**config.mk**
```make
export PLATFORM = asap7
export DESIGN_NAME = shift_sequencer
export DESIGN_NICKNAME = d
export VERILOG_FILES = /design/src/rtl/shift_sequencer.sv
export SDC_FILE = /design/constraint.sdc
export NUM_CORES = 1
export LEC_CHECK = 0
export BUFFER_PORTS_ARGS = -buffer_cell BUFx2_ASAP7_75t_R
export CORE_MARGIN = 1.5
export CORE_UTILIZATION = 58
export CORNER = BC
export CTS_BUF_LIST = BUFx4_ASAP7_75t_R BUFx8_ASAP7_75t_R
export CTS_CLUSTER_DIAMETER = 50
export DETAILED_ROUTE_END_ITERATION = 7
export PLACE_DENSITY = 0.83
export SYNTH_ARGS = -nofsm -noshare
export SYNTH_HDL_FRONTEND = slang
export SYNTH_SLANG_ARGS = --single-unit
```
**constraint.sdc**
```tcl
# times in ps, capacitances in fF
create_clock -name clk -period 195 [get_ports clk]
set_input_delay 19.5 -clock clk [delete_from_list [all_inputs] [get_ports clk]]
set_output_delay 19.5 -clock clk [all_outputs]
set_load 0.5 [all_outputs]
```
**src/rtl/shift_sequencer.sv**
```systemverilog
// Sequential 8-bit shifter. It moves one bit per clock and supports SLL, SRL, SRA and ROR.
// Right shifts and rotates reuse the left-shift datapath by bit-reversing the operand on the way in and on the way out.
module shift_sequencer (
  input  logic       clk,
  input  logic       rst_n,
  input  logic       start,
  input  logic [1:0] mode,
  input  logic [7:0] din,
  input  logic [2:0] shamt,
  output logic [7:0] dout,
  output logic       busy,
  output logic       done,
  output logic       state_dbg
);

  typedef enum logic {
    IDLE  = 1'b0,
    SHIFT = 1'b1
  } state_t;

  localparam logic [1:0] MODE_SLL = 2'b00;
  localparam logic [1:0] MODE_SRL = 2'b01;
  localparam logic [1:0] MODE_SRA = 2'b10;
  localparam logic [1:0] MODE_ROR = 2'b11;

  state_t     state;
  logic [1:0] mode_q;
  logic [2:0] cnt;
  logic [7:0] work;
  logic       sign;
  logic       shin;

  function automatic logic [7:0] bitrev(input logic [7:0] v);
    logic [7:0] r;
    for (int i = 0; i < 8; i++) r[i] = v[7-i];
    return r;
  endfunction

  // In the reversed domain, the incoming bit sits at the LSB end.
  // It is the sign bit for SRA and the wrapped-around MSB for ROR.
  always_comb begin
    shin = 1'b0;
    case (mode_q)
      MODE_SRA: shin = sign;
      MODE_ROR: shin = work[7];
      default:  shin = 1'b0;
    endcase
  end

  assign state_dbg = (state == SHIFT);

  always_ff @(posedge clk or negedge rst_n) begin
    if (!rst_n) begin
      state  <= IDLE;
      mode_q <= MODE_SLL;
      cnt    <= 3'd0;
      work   <= 8'h00;
      sign   <= 1'b0;
      dout   <= 8'h00;
      busy   <= 1'b0;
      done   <= 1'b0;
    end else begin
      case (state)
        IDLE: begin
          done <= 1'b0;
          if (start) begin
            mode_q <= mode;
            cnt    <= shamt;
            work   <= (mode == MODE_SLL) ? din : bitrev(din);
            sign   <= din[7];
            busy   <= 1'b1;
            state  <= SHIFT;
          end
        end
        SHIFT: begin
          if (cnt != 3'd0) begin
            work <= {work[6:0], shin};
            cnt  <= cnt - 3'd1;
          end else begin
            dout  <= (mode_q == MODE_SLL) ? work : bitrev(work);
            done  <= 1'b1;
            busy  <= 1'b0;
            state <= IDLE;
          end
        end
        default: state <= IDLE;
      endcase
    end
  end

endmodule
```
Word-level counts from Yosys, hierarchy flattened
Cells that the tools add are included.
- memories kept: 0
- ROM bits: 0
- output and inout port bits: 11
- RAM bits: 0
- bits in latches: 0
- bits in registers: 25
- multiplexer cells: 17
- shift operators: 0
- equality and inequality tests: 5
- order comparisons: 0
- $add $sub $neg: 1
- multipliers: 0
- reduce and logical (&&, ||, !) cells: 7
- bitwise logic cells: 2
- div/mod/pow operators: 0
- operators by type and width (cell ; number):
    $mux W8 ; 4
    $pmux W8 S2 ; 1
    $pmux W1 S2 ; 4
    $reduce_and A2 Y1 ; 4
    $mux W3 ; 2
    $pmux W3 S2 ; 1
    $mux W1 ; 5
    $eq A2 B2 Y1 const B ; 2
    $logic_not A2 Y1 ; 2
    $ne A2 B2 Y1 const B ; 2
    $reduce_bool A3 Y1 ; 1
    $sub A3 B1 Y3 const B ; 1
    $ne A2 B1 Y1 const B ; 1
    $not A1 Y1 ; 2

Longest topological paths before layout
Gate-level depths: netlist of the first run.
- word-level depth: 4
- depth in mapped cells: 7
- depth with buffers taken out: 4

Worst setup path before layout of the first run
OpenSTA, ideal clock, no wires.
- path type: reg-to-reg
- from: register cnt[1]
- to: register work[0]
- required time: 180.3 ps
- buffers on the path: 2
- library setup time: 14.7 ps
- data arrival time: 150.1 ps
- setup slack: 30.2 ps
- clock period less this slack: 164.8 ps
- cell stages (with the launch flop): 7
- cell sequence: DFFASRHQNx1 NAND3x2 OR2x2 BUFx6f BUFx6f AO21x1 OA21x2
- cells in the longest elaborated chain, start to end: 3
- RTL lines (what ; line ; RTL):
    start: declaration ; 28 ; logic [2:0] cnt;
    start signal: assignment ; 68 ; cnt <= shamt;
    start signal: assignment ; 78 ; cnt <= cnt - 3'd1;
    $reduce_bool A3 Y1 ; 76 ; if (cnt != 3'd0) begin
    $ne A2 B1 Y1 (no source line) ; - ;
    $reduce_and A2 Y1 (no source line) ; - ;
    end signal: assignment ; 69 ; work <= (mode == MODE_SLL) ? din : bitrev(din);
    end signal: assignment ; 77 ; work <= {work[6:0], shin};
    end: declaration ; 29 ; logic [7:0] work;
Every way passes these cells.
A chain may end at the register's enable or synchronous reset.

Final worst setup path of the first run
- from: register state (netlist: state_dbg)
- to: register work[0]
- cells in the longest elaborated chain, start to end: 3
- elaborated cells on any way between the ends: 5
- those cells by class: eq/ne (2); mux (1); bitwise (1); reduce/logical (1)
- RTL lines (what ; line ; RTL):
    start: declaration ; 26 ; state_t state;
    start signal: assignment ; 54 ; state <= IDLE;
    start signal: assignment ; 72 ; state <= SHIFT;
    start signal: assignment ; 83 ; state <= IDLE;
    $not A1 Y1 (no source line) ; - ;
    $ne A2 B2 Y1 (no source line) ; - ;
    $reduce_and A2 Y1 (no source line) ; - ;
Parallel ways exist; a longest one is shown, timed or not.

==> impl_metrics.yaml, run 1 <==
routing:
  ant_nets: 0
  avgRoutedWirePerCell_um: 1.42
  routed_wl_um: 348
  vias: 1456
  drt-pass1-iter-count: 3
  drc: 0
  drt_iter0_markers: 64
  via_per_inst: 5.94
clock_network:
  cts_tree: "built"
  holdBufCountCts: 4
  h-tree-depth: 1
  clock-root-buffer: "BUFx4"
  ctsLongestPathBuffers: 2
  cts_resized: 0
  numCtsBuffers: 3
  clkTransAtPathRegs_ps: 20
  cts_setup_buffers: 0
  clock_latency_ps: 41
  cts.sinks: 25
sta:
  setup_viol: 0
  post-route-period-util: 0.943
  holdWs_ps: -0.588
  skew_ps: 2.85
  setup_tns_ps: 0
  worstMarginPinSlew_ps: 77.0
  fmax_ghz: 5.44
  finalMaxSlewViolations: 0
  post-route-min-period_ps: 184
  max_slew_margin: 0.760
  rsz0062_at_grt: "no"
  finalHoldViolCount: 3
setup_path:
  path_max_fanout: 18
  rrSetupSlack_ps: 11
  r2r_end: "work[0]"
  cp.required_ps: 224
  cp_data_arrival_time_ps: 213
  cp-start-kind: "register"
  ff2ff_path_depth: 3
  end_kind: "register"
  crit_type: "register to register"
  rr_startpoint: "state_dbg"
final_layout:
  drive_above_1_share: 0.348
  diodes: 0
  syn_to_final_growth_pct: 18.0
  stdcell_count: 245
  nets: 218
placement:
  routabilityCongestion: 0.493
  dp_hpwl_um: 276
  portBuffers: 26
  dp_cells: 237
power:
  p_total_mw: 1.16
  leakagePower_nw: 11.3
  p_per_area_mw_per_mm2: 45900
  ir_drop_uv: 13200
global_route:
  grtUsageTotal: 0.0558
  grt_max_degree: 26
  grt_pass1_wl_um: 587
  grt_pass1_vias: 1415
  grt.overflow.total: 0
floorplanning:
  fp.dieH_um: 9.07
  design.die.area_um2: 82.3
  die_x_um: 9.07
  fp.coreArea_um2: 35.9
  rows: 22
  start_util: 0.595
  num_io_pins: 27
logic_synthesis:
  yosys_warnings: 1
  yosysSeqAreaShare: 0.443
  netlist_area_um2: 21.4
  synth_cell_types: 22
  synth.avg_cell_area_um2: 0.142
  synth_seq_cells: 25
  netlist_instances: 151
hold_path:
  hold_class: "input pin to async pin"
run_status:
  status: "finished, violations left"
  violations: "negative hold slack"
flow_run:
  maxCapViolCount: 0
==> worst max path at each step <==
| stage | startpoint | end | slack, ps |
|---|---|---|---|
| global placement | state_dbg | work[0] | 19 |
| global route | state_dbg | work[0] | 7 |
| finish | state_dbg | work[0] | 11 |
| floorplan | cnt[1] | work[0] | 30 |
| CTS | state_dbg | work[0] | 12 |
| detailed placement | state_dbg | work[0] | 15 |
==> through the flow <==
step                utilization  setup WS [ps]  hold WS (ps)  instance area, um2
global placement          0.684           19.0          32.8                24.6
floorplan                     -           30.2          2.60                22.4
finish                    0.703           11.1        -0.588                25.2
detailed placement        0.684           15.1          32.6                24.6
global route              0.703           6.78         0.479                25.2
CTS                       0.703           12.1         0.112                25.2
==> cell type report <==
class                      instances  area [um2]
clock inverter                     1      0.0583
timing repair buffer              32        2.36
tap                               44        1.28
clock buffer                       3       0.306
multi-input combinational         93        9.65
fill                             204        10.7
sequential                        25        9.48
tie                               25        1.09
inverter                          22        1.01
==> synthesized netlist by cell type <==
cell	number	area, um2
OR2x2	2	0.175
AND2x2	1	0.0875
BUFx12f	1	0.262
BUFx2	5	0.365
INVx1	21	0.919
AND3x1	1	0.0875
INVx4	1	0.0875
NAND2x1	16	1.40
AND4x2	1	0.117
BUFx6f	4	0.583
DFFASRHQNx1	25	9.48
NAND2x2	2	0.292
OA211x2	16	1.87
AOI21x1	2	0.233
NAND3x2	1	0.292
OAI21x1	1	0.117
AO21x1	25	2.19
TIEHIx1	1	0.0437
AOI22x1	7	1.02
NOR2x1	7	0.612
AO221x1	1	0.146
OA21x2	10	1.02
==> critical path: stages (launching register included) <==
cell and delay, ps:
DFFASRHQNx1 72, OR2x2 43, NAND2x2 32, OA21x2 24
==> flip-flops by register name, summed over array words and instances (netlist names) <==
signal / flops
dout: 8
work: 8
cnt: 3
mode_q: 2
busy: 1
done: 1
sign: 1
state_dbg: 1
==> layer usage <==
layer	GRT usage	vias to the layer above	routed length (um)
M6	0	0	0
M2	0.117	788	127
M7	0	-	0
M5	0.0224	0	16
M4	0.0200	15	37
M3	0.113	69	168
M1	-	584	-
==> cells in the final DEF (no fill, tap or decap) <==
cell          n
AND2x2        1
AND3x1        1
AND4x2        1
AO21x1       25
AO221x1       1
AOI21x1       2
AOI22x1       7
BUFx2        30
BUFx3         2
BUFx4         3
DFFASRHQNx1  25
INVx1        21
INVx2         1
INVx4         1
NAND2x1      16
NAND2x2       2
NAND3x2       1
NOR2x1        7
OA211x2      16
OA21x2       10
OAI21x1       1
OR2x2         2
TIEHIx1      25
==> kinds of logic (layout without fill, tap and decap cells) <==
group	count (synthesis)	count (layout)	share of synthesized area
AND/OR/NAND/NOR	31	31	0.143
buffers and inverters	32	58	0.104
AO/OA/AOI/OAI	62	62	0.308
other	1	25	0.00204
flip-flops	25	25	0.443
==> where the power goes <==
group / switching [mW] / internal (mW) / leakage, nW
clock: 0.0574 / 0.0389 / 0.261
sequential: 0.106 / 0.343 / 2.94
combinational: 0.298 / 0.317 / 8.09
total: 0.461 / 0.699 / 11.3
Power figures use the tool's default switching activity.
==> run 2: changes to the inputs <==
--- a/config.mk
+++ b/config.mk
@@ -6,13 +6,14 @@
 export NUM_CORES = 1
 export LEC_CHECK = 0
 export BUFFER_PORTS_ARGS = -buffer_cell BUFx2_ASAP7_75t_R
+export CAP_MARGIN = 40
 export CORE_MARGIN = 1.5
-export CORE_UTILIZATION = 58
+export CORE_UTILIZATION = 63
 export CORNER = BC
 export CTS_BUF_LIST = BUFx4_ASAP7_75t_R BUFx8_ASAP7_75t_R
 export CTS_CLUSTER_DIAMETER = 50
 export DETAILED_ROUTE_END_ITERATION = 7
-export PLACE_DENSITY = 0.83
+export PLACE_DENSITY = 0.89
 export SYNTH_ARGS = -nofsm -noshare
 export SYNTH_HDL_FRONTEND = slang
 export SYNTH_SLANG_ARGS = --single-unit
==> constraint.sdc (replaced) <==
# times in ps, capacitances in fF
create_clock -name clk -period 230 [get_ports clk]
set_input_delay 23 -clock clk [delete_from_list [all_inputs] [get_ports clk]]
set_output_delay 23 -clock clk [all_outputs]
set_load 0.5 [all_outputs]
==> impl_metrics.yaml, run 2 (same netlist as run 1, synthesis figures left out) <==
placement:
  dp_slack_ps: 46.0
  routabilityCongestion: 0.495
  placedInstanceArea_um2: 24.4
  portBuffers: 26
  dp_cells: 234
  dp_hpwl_um: 290
sta:
  finalHoldViolCount: 0
  finalMaxSlewViolations: 0
  post-route-min-period_ps: 188
  setup_viol: 0
  worst_slack_ps: 41.9
  post-route-period-util: 0.818
  max_slew_margin: 0.764
  fmax_ghz: 5.32
  worstMarginPinSlew_ps: 75.4
  skew_ps: 2.02
  setup_tns_ps: 0
  rsz0062_at_grt: "no"
final_layout:
  nets: 217
  diodes: 0
  syn_to_final_growth_pct: 17.5
  stdcell_area_um2: 25.1
  layout_common_cells: "BUFx2, AO21x1, DFFASRHQNx1, TIEHIx1, INVx1"
  postLayoutCoreUtil: 0.767
  final_common_cell: "BUFx2"
  stdcell_count: 242
  drive_above_1_share: 0.345
  reg.largest.list: "dout (8), work (8), cnt (3)"
global_route:
  grt_pass1_vias: 1333
  grt_pass1_wl_um: 615
  grt_max_degree: 26
  grtUsageTotal: 0.0602
  grt.overflow.total: 0
power:
  p_per_area_mw_per_mm2: 39200
  ir_drop_uv: 27200
  leakagePower_nw: 11.3
setup_path:
  cp-start-kind: "register"
  cp_top_family: "simple AND/OR/NAND/NOR gates"
  crit_slowest_cell: "DFFASRHQNx1"
  crit_type: "register to register"
  end_kind: "register"
  path_cells: "NAND3x2, OR2x2, NAND2x2, OA21x2"
  critPathBufInv: 0
  cpPeakStageDelay_ps: 65
  path_max_fanout: 18
  cp.required_ps: 258
  cp_data_arrival_time_ps: 216
clock_network:
  ctsLongestPathBuffers: 2
  clock_latency_ps: 39
  cts_tree: "built"
  h-tree-depth: 1
  clock-root-buffer: "BUFx4"
  cts_resized: 0
  numCtsBuffers: 3
  cts.sinks: 25
  clkTransAtPathRegs_ps: 18
routing:
  drc: 0
  drt_iter0_markers: 43
  wl_m4_um: 37
  via_per_inst: 5.93
  wl_m2_um: 120
  ant_nets: 0
  vias: 1435
  avgRoutedWirePerCell_um: 1.48
  wl_m3_um: 184
  routed_wl_um: 358
  drt-pass1-iter-count: 4
floorplanning:
  design.die.area_um2: 77.9
  fp.coreArea_um2: 32.8
  rows: 21
  die_x_um: 8.83
  num_io_pins: 27
  start_util: 0.653
  fp.dieH_um: 8.83
hold_path:
  hold_class: "input pin to async pin"
flow_run:
  maxCapViolCount: 0
run_status:
  status: "completed"
-- run 2: cell count changes in the layout (fill, tap and decap cells not counted), sizes merged --
cell  delta
INV      -1
-- run 2: worst reg2reg max path, stage by stage, from the launching register on --
cell,delay (ps)
DFFASRHQNx1,65
NAND3x2,16
OR2x2,36
NAND2x2,36
OA21x2,24
-- run 2: final cells by class --
type / count / area (um2)
multi-input combinational: 93 / 9.65
sequential: 25 / 9.48
fill: 165 / 7.63
timing repair buffer: 31 / 2.27
tap: 42 / 1.22
tie: 25 / 1.09
inverter: 22 / 1.01
clock buffer: 4 / 0.408
-- run 2: routing by layer --
metal,vias to the layer above,part of all wire,track usage
M7,-,0,0
M6,0,0,0
M5,0,0.045,0.0271
M4,15,0.10,0.0201
M3,79,0.51,0.124
M2,759,0.34,0.123
M1,582,-,-
-- run 2: worst paths after layout --
path	depth (start not counted)	slack [ps]	start	to
worst min-delay path	2	4	rst_n	done
max in group asynchronous	2	211	rst_n	dout[3]
worst max register to register	4	42	cnt[0]	work[0]
worst max-delay path	4	42	cnt[0]	work[0]
worst min register to register	1	40	done	done
min in group clk	2	5	mode[1]	mode_q[1]
-- run 2: per-stage QoR --
step / hold WS [ps] / power, mW
6_report: 3.87 / 0.986
4_1_cts: 4.02 / 0.990
3_5_place_dp: 36.2 / 0.903
5_1_grt: 3.37 / 1.03
2_1_floorplan: 6.10 / 0.862
3_3_place_gp: 35.7 / 0.888
-- run 2: where the power goes --
group / internal (mW) / total (mW) / switching [mW]
clock: 0.0417 / 0.0877 / 0.0459
combinational: 0.265 / 0.514 / 0.249
sequential: 0.291 / 0.385 / 0.0935
-- run 2: timing repair --
| action | 4_1_cts | 5_1_grt |
|---|---|---|
| setup buffers | 0 | 0 |
| hold buffers | 4 | 0 |
| hold endpoints to repair | 28 | 0 |
==> run 3: changes to the inputs <==
--- a/config.mk
+++ b/config.mk
@@ -8,12 +8,12 @@
 export BUFFER_PORTS_ARGS = -buffer_cell BUFx2_ASAP7_75t_R
 export CAP_MARGIN = 40
 export CORE_MARGIN = 1.5
-export CORE_UTILIZATION = 63
+export CORE_UTILIZATION = 53
 export CORNER = BC
 export CTS_BUF_LIST = BUFx4_ASAP7_75t_R BUFx8_ASAP7_75t_R
 export CTS_CLUSTER_DIAMETER = 50
 export DETAILED_ROUTE_END_ITERATION = 7
-export PLACE_DENSITY = 0.89
+export PLACE_DENSITY = 0.8
 export SYNTH_ARGS = -nofsm -noshare
 export SYNTH_HDL_FRONTEND = slang
 export SYNTH_SLANG_ARGS = --single-unit
==> constraint.sdc (replaced) <==
# times in ps, capacitances in fF
create_clock -name clk -period 165 [get_ports clk]
set_input_delay 16.5 -clock clk [delete_from_list [all_inputs] [get_ports clk]]
set_output_delay 16.5 -clock clk [all_outputs]
set_load 0.5 [all_outputs]
==> impl_metrics.yaml, run 3 (same netlist as run 1, synthesis figures left out) <==
power:
  seq_power_share: 0.356
  pwr-share-comb: 0.558
  leakagePower_nw: 12.2
  power.clock.fraction: 0.086
  p_per_area_mw_per_mm2: 54700
  ir_drop_uv: 18000
  swShare: 0.385
  p_int_uw: 888
  p_total_mw: 1.44
  power_switching_uw: 555
final_layout:
  final_common_cell: "BUFx2"
  nets: 230
  diodes: 0
  syn_to_final_growth_pct: 23.4
  reg.largest.list: "dout (8), work (8), cnt (3)"
  stdcell_area_um2: 26.4
  layout_common_cells: "BUFx2, AO21x1, DFFASRHQNx1, TIEHIx1, INVx1"
  drive_above_1_share: 0.385
  stdcell_count: 259
  nFillCells: 223
  postLayoutCoreUtil: 0.673
clock_network:
  h-tree-depth: 1
  numCtsBuffers: 3
  clock-root-buffer: "BUFx4"
  clock_latency_ps: 40
  cts.sinks: 25
  clkTransAtPathRegs_ps: 19
  ctsLongestPathBuffers: 2
  cts_tree: "built"
  cts_resized: 0
run_status:
  status: "completed"
hold_path:
  hold_depth: 3
  hold_class: "input pin to register"
placement:
  dp_slack_ps: 0.927
  placedInstanceArea_um2: 25.2
  portBuffers: 26
  routabilityCongestion: 0.494
  dp_hpwl_um: 286
  dp_cells: 245
setup_path:
  ff2ff_path_depth: 4
  cp.required_ps: 191
  path_max_fanout: 11
  crit_type: "register to register"
  cp_data_arrival_time_ps: 187
  end_kind: "register"
  cp-start-kind: "register"
sta:
  fmax_ghz: 6.20
  post-route-period-util: 0.977
  holdWs_ps: 0.518
  finalHoldViolCount: 0
  rsz0062_at_grt: "no"
  skew_ps: 2.01
  setup_viol: 0
  finalMaxSlewViolations: 0
  worst_slack_ps: 3.83
  post-route-min-period_ps: 161
  worstMarginPinSlew_ps: 79.3
  max_slew_margin: 0.752
  setup_tns_ps: 0
floorplanning:
  fp.dieH_um: 9.35
  die_x_um: 9.35
  num_io_pins: 27
  start_util: 0.545
  design.die.area_um2: 87.5
  fp.coreArea_um2: 39.2
  rows: 23
routing:
  drt_iter0_markers: 30
  vias: 1481
  drt-pass1-iter-count: 3
  drc: 0
  avgRoutedWirePerCell_um: 1.41
  via_per_inst: 5.72
  routed_wl_um: 364
  ant_nets: 0
global_route:
  grt_max_degree: 26
  grt_pass1_wl_um: 617
  grt_pass1_vias: 1437
  grt.overflow.total: 0
  grtUsageTotal: 0.0536
flow_run:
  maxCapViolCount: 0
==> run 3: worst max-delay path: stages (launching register included) <==
cell and delay [ps]:
DFFASRHQNx1 60, INVx4 9, OR2x2 29, OA211x2 36, AOI22x1 11
==> run 3: path summary, 6_finish.rpt <==
check	startpoint	end	slack (ps)
setup reg to reg	state_dbg	work[4]	4
setup / recovery	state_dbg	work[4]	4
max in group asynchronous	rst_n	mode_q[1]	139
hold / removal	shamt[0]	cnt[0]	0.5
hold reg to reg	done	done	40
min in group asynchronous	rst_n	busy	8
==> run 3: layout make-up <==
type / count / area (um2) / share of cell area
multi-input cells: 93 / 9.65 / 0.366
tie cells: 25 / 1.09 / 0.0414
clock buffers: 4 / 0.408 / 0.0155
inverters: 22 / 1.01 / 0.0381
flip-flops and latches: 25 / 9.48 / 0.359
repair buffers: 44 / 3.41 / 0.129
well taps: 46 / 1.34 / 0.0508
==> run 3: routing by layer <==
layer,vias to the layer above,wire length (um),track usage,part of all wire
M3,65,174,0.106,0.48
M2,795,135,0.116,0.37
M7,-,0,0,0
M6,0,0,0,0
M5,0,13,0.0203,0.036
M1,608,-,-,-
M4,13,40,0.0196,0.11
==> run 3: repair_timing <==
item / in CTS / in global routing
hold endpoints to repair: 30 / 0
pin swaps: 0 / 1
setup buffers: 1 / 1
hold buffers: 8 / 0
endpoints found under the setup margin: 1 / 1
==> run 3: power groups by stage <==
stage,logic (mW),registers (mW),clock network [mW]
after floorplan,0.695,0.506,0
after CTS,0.793,0.514,0.125
after detailed placement,0.776,0.523,0
after global routing,0.851,0.522,0.130
final,0.805,0.514,0.125
after global placement,0.763,0.521,0
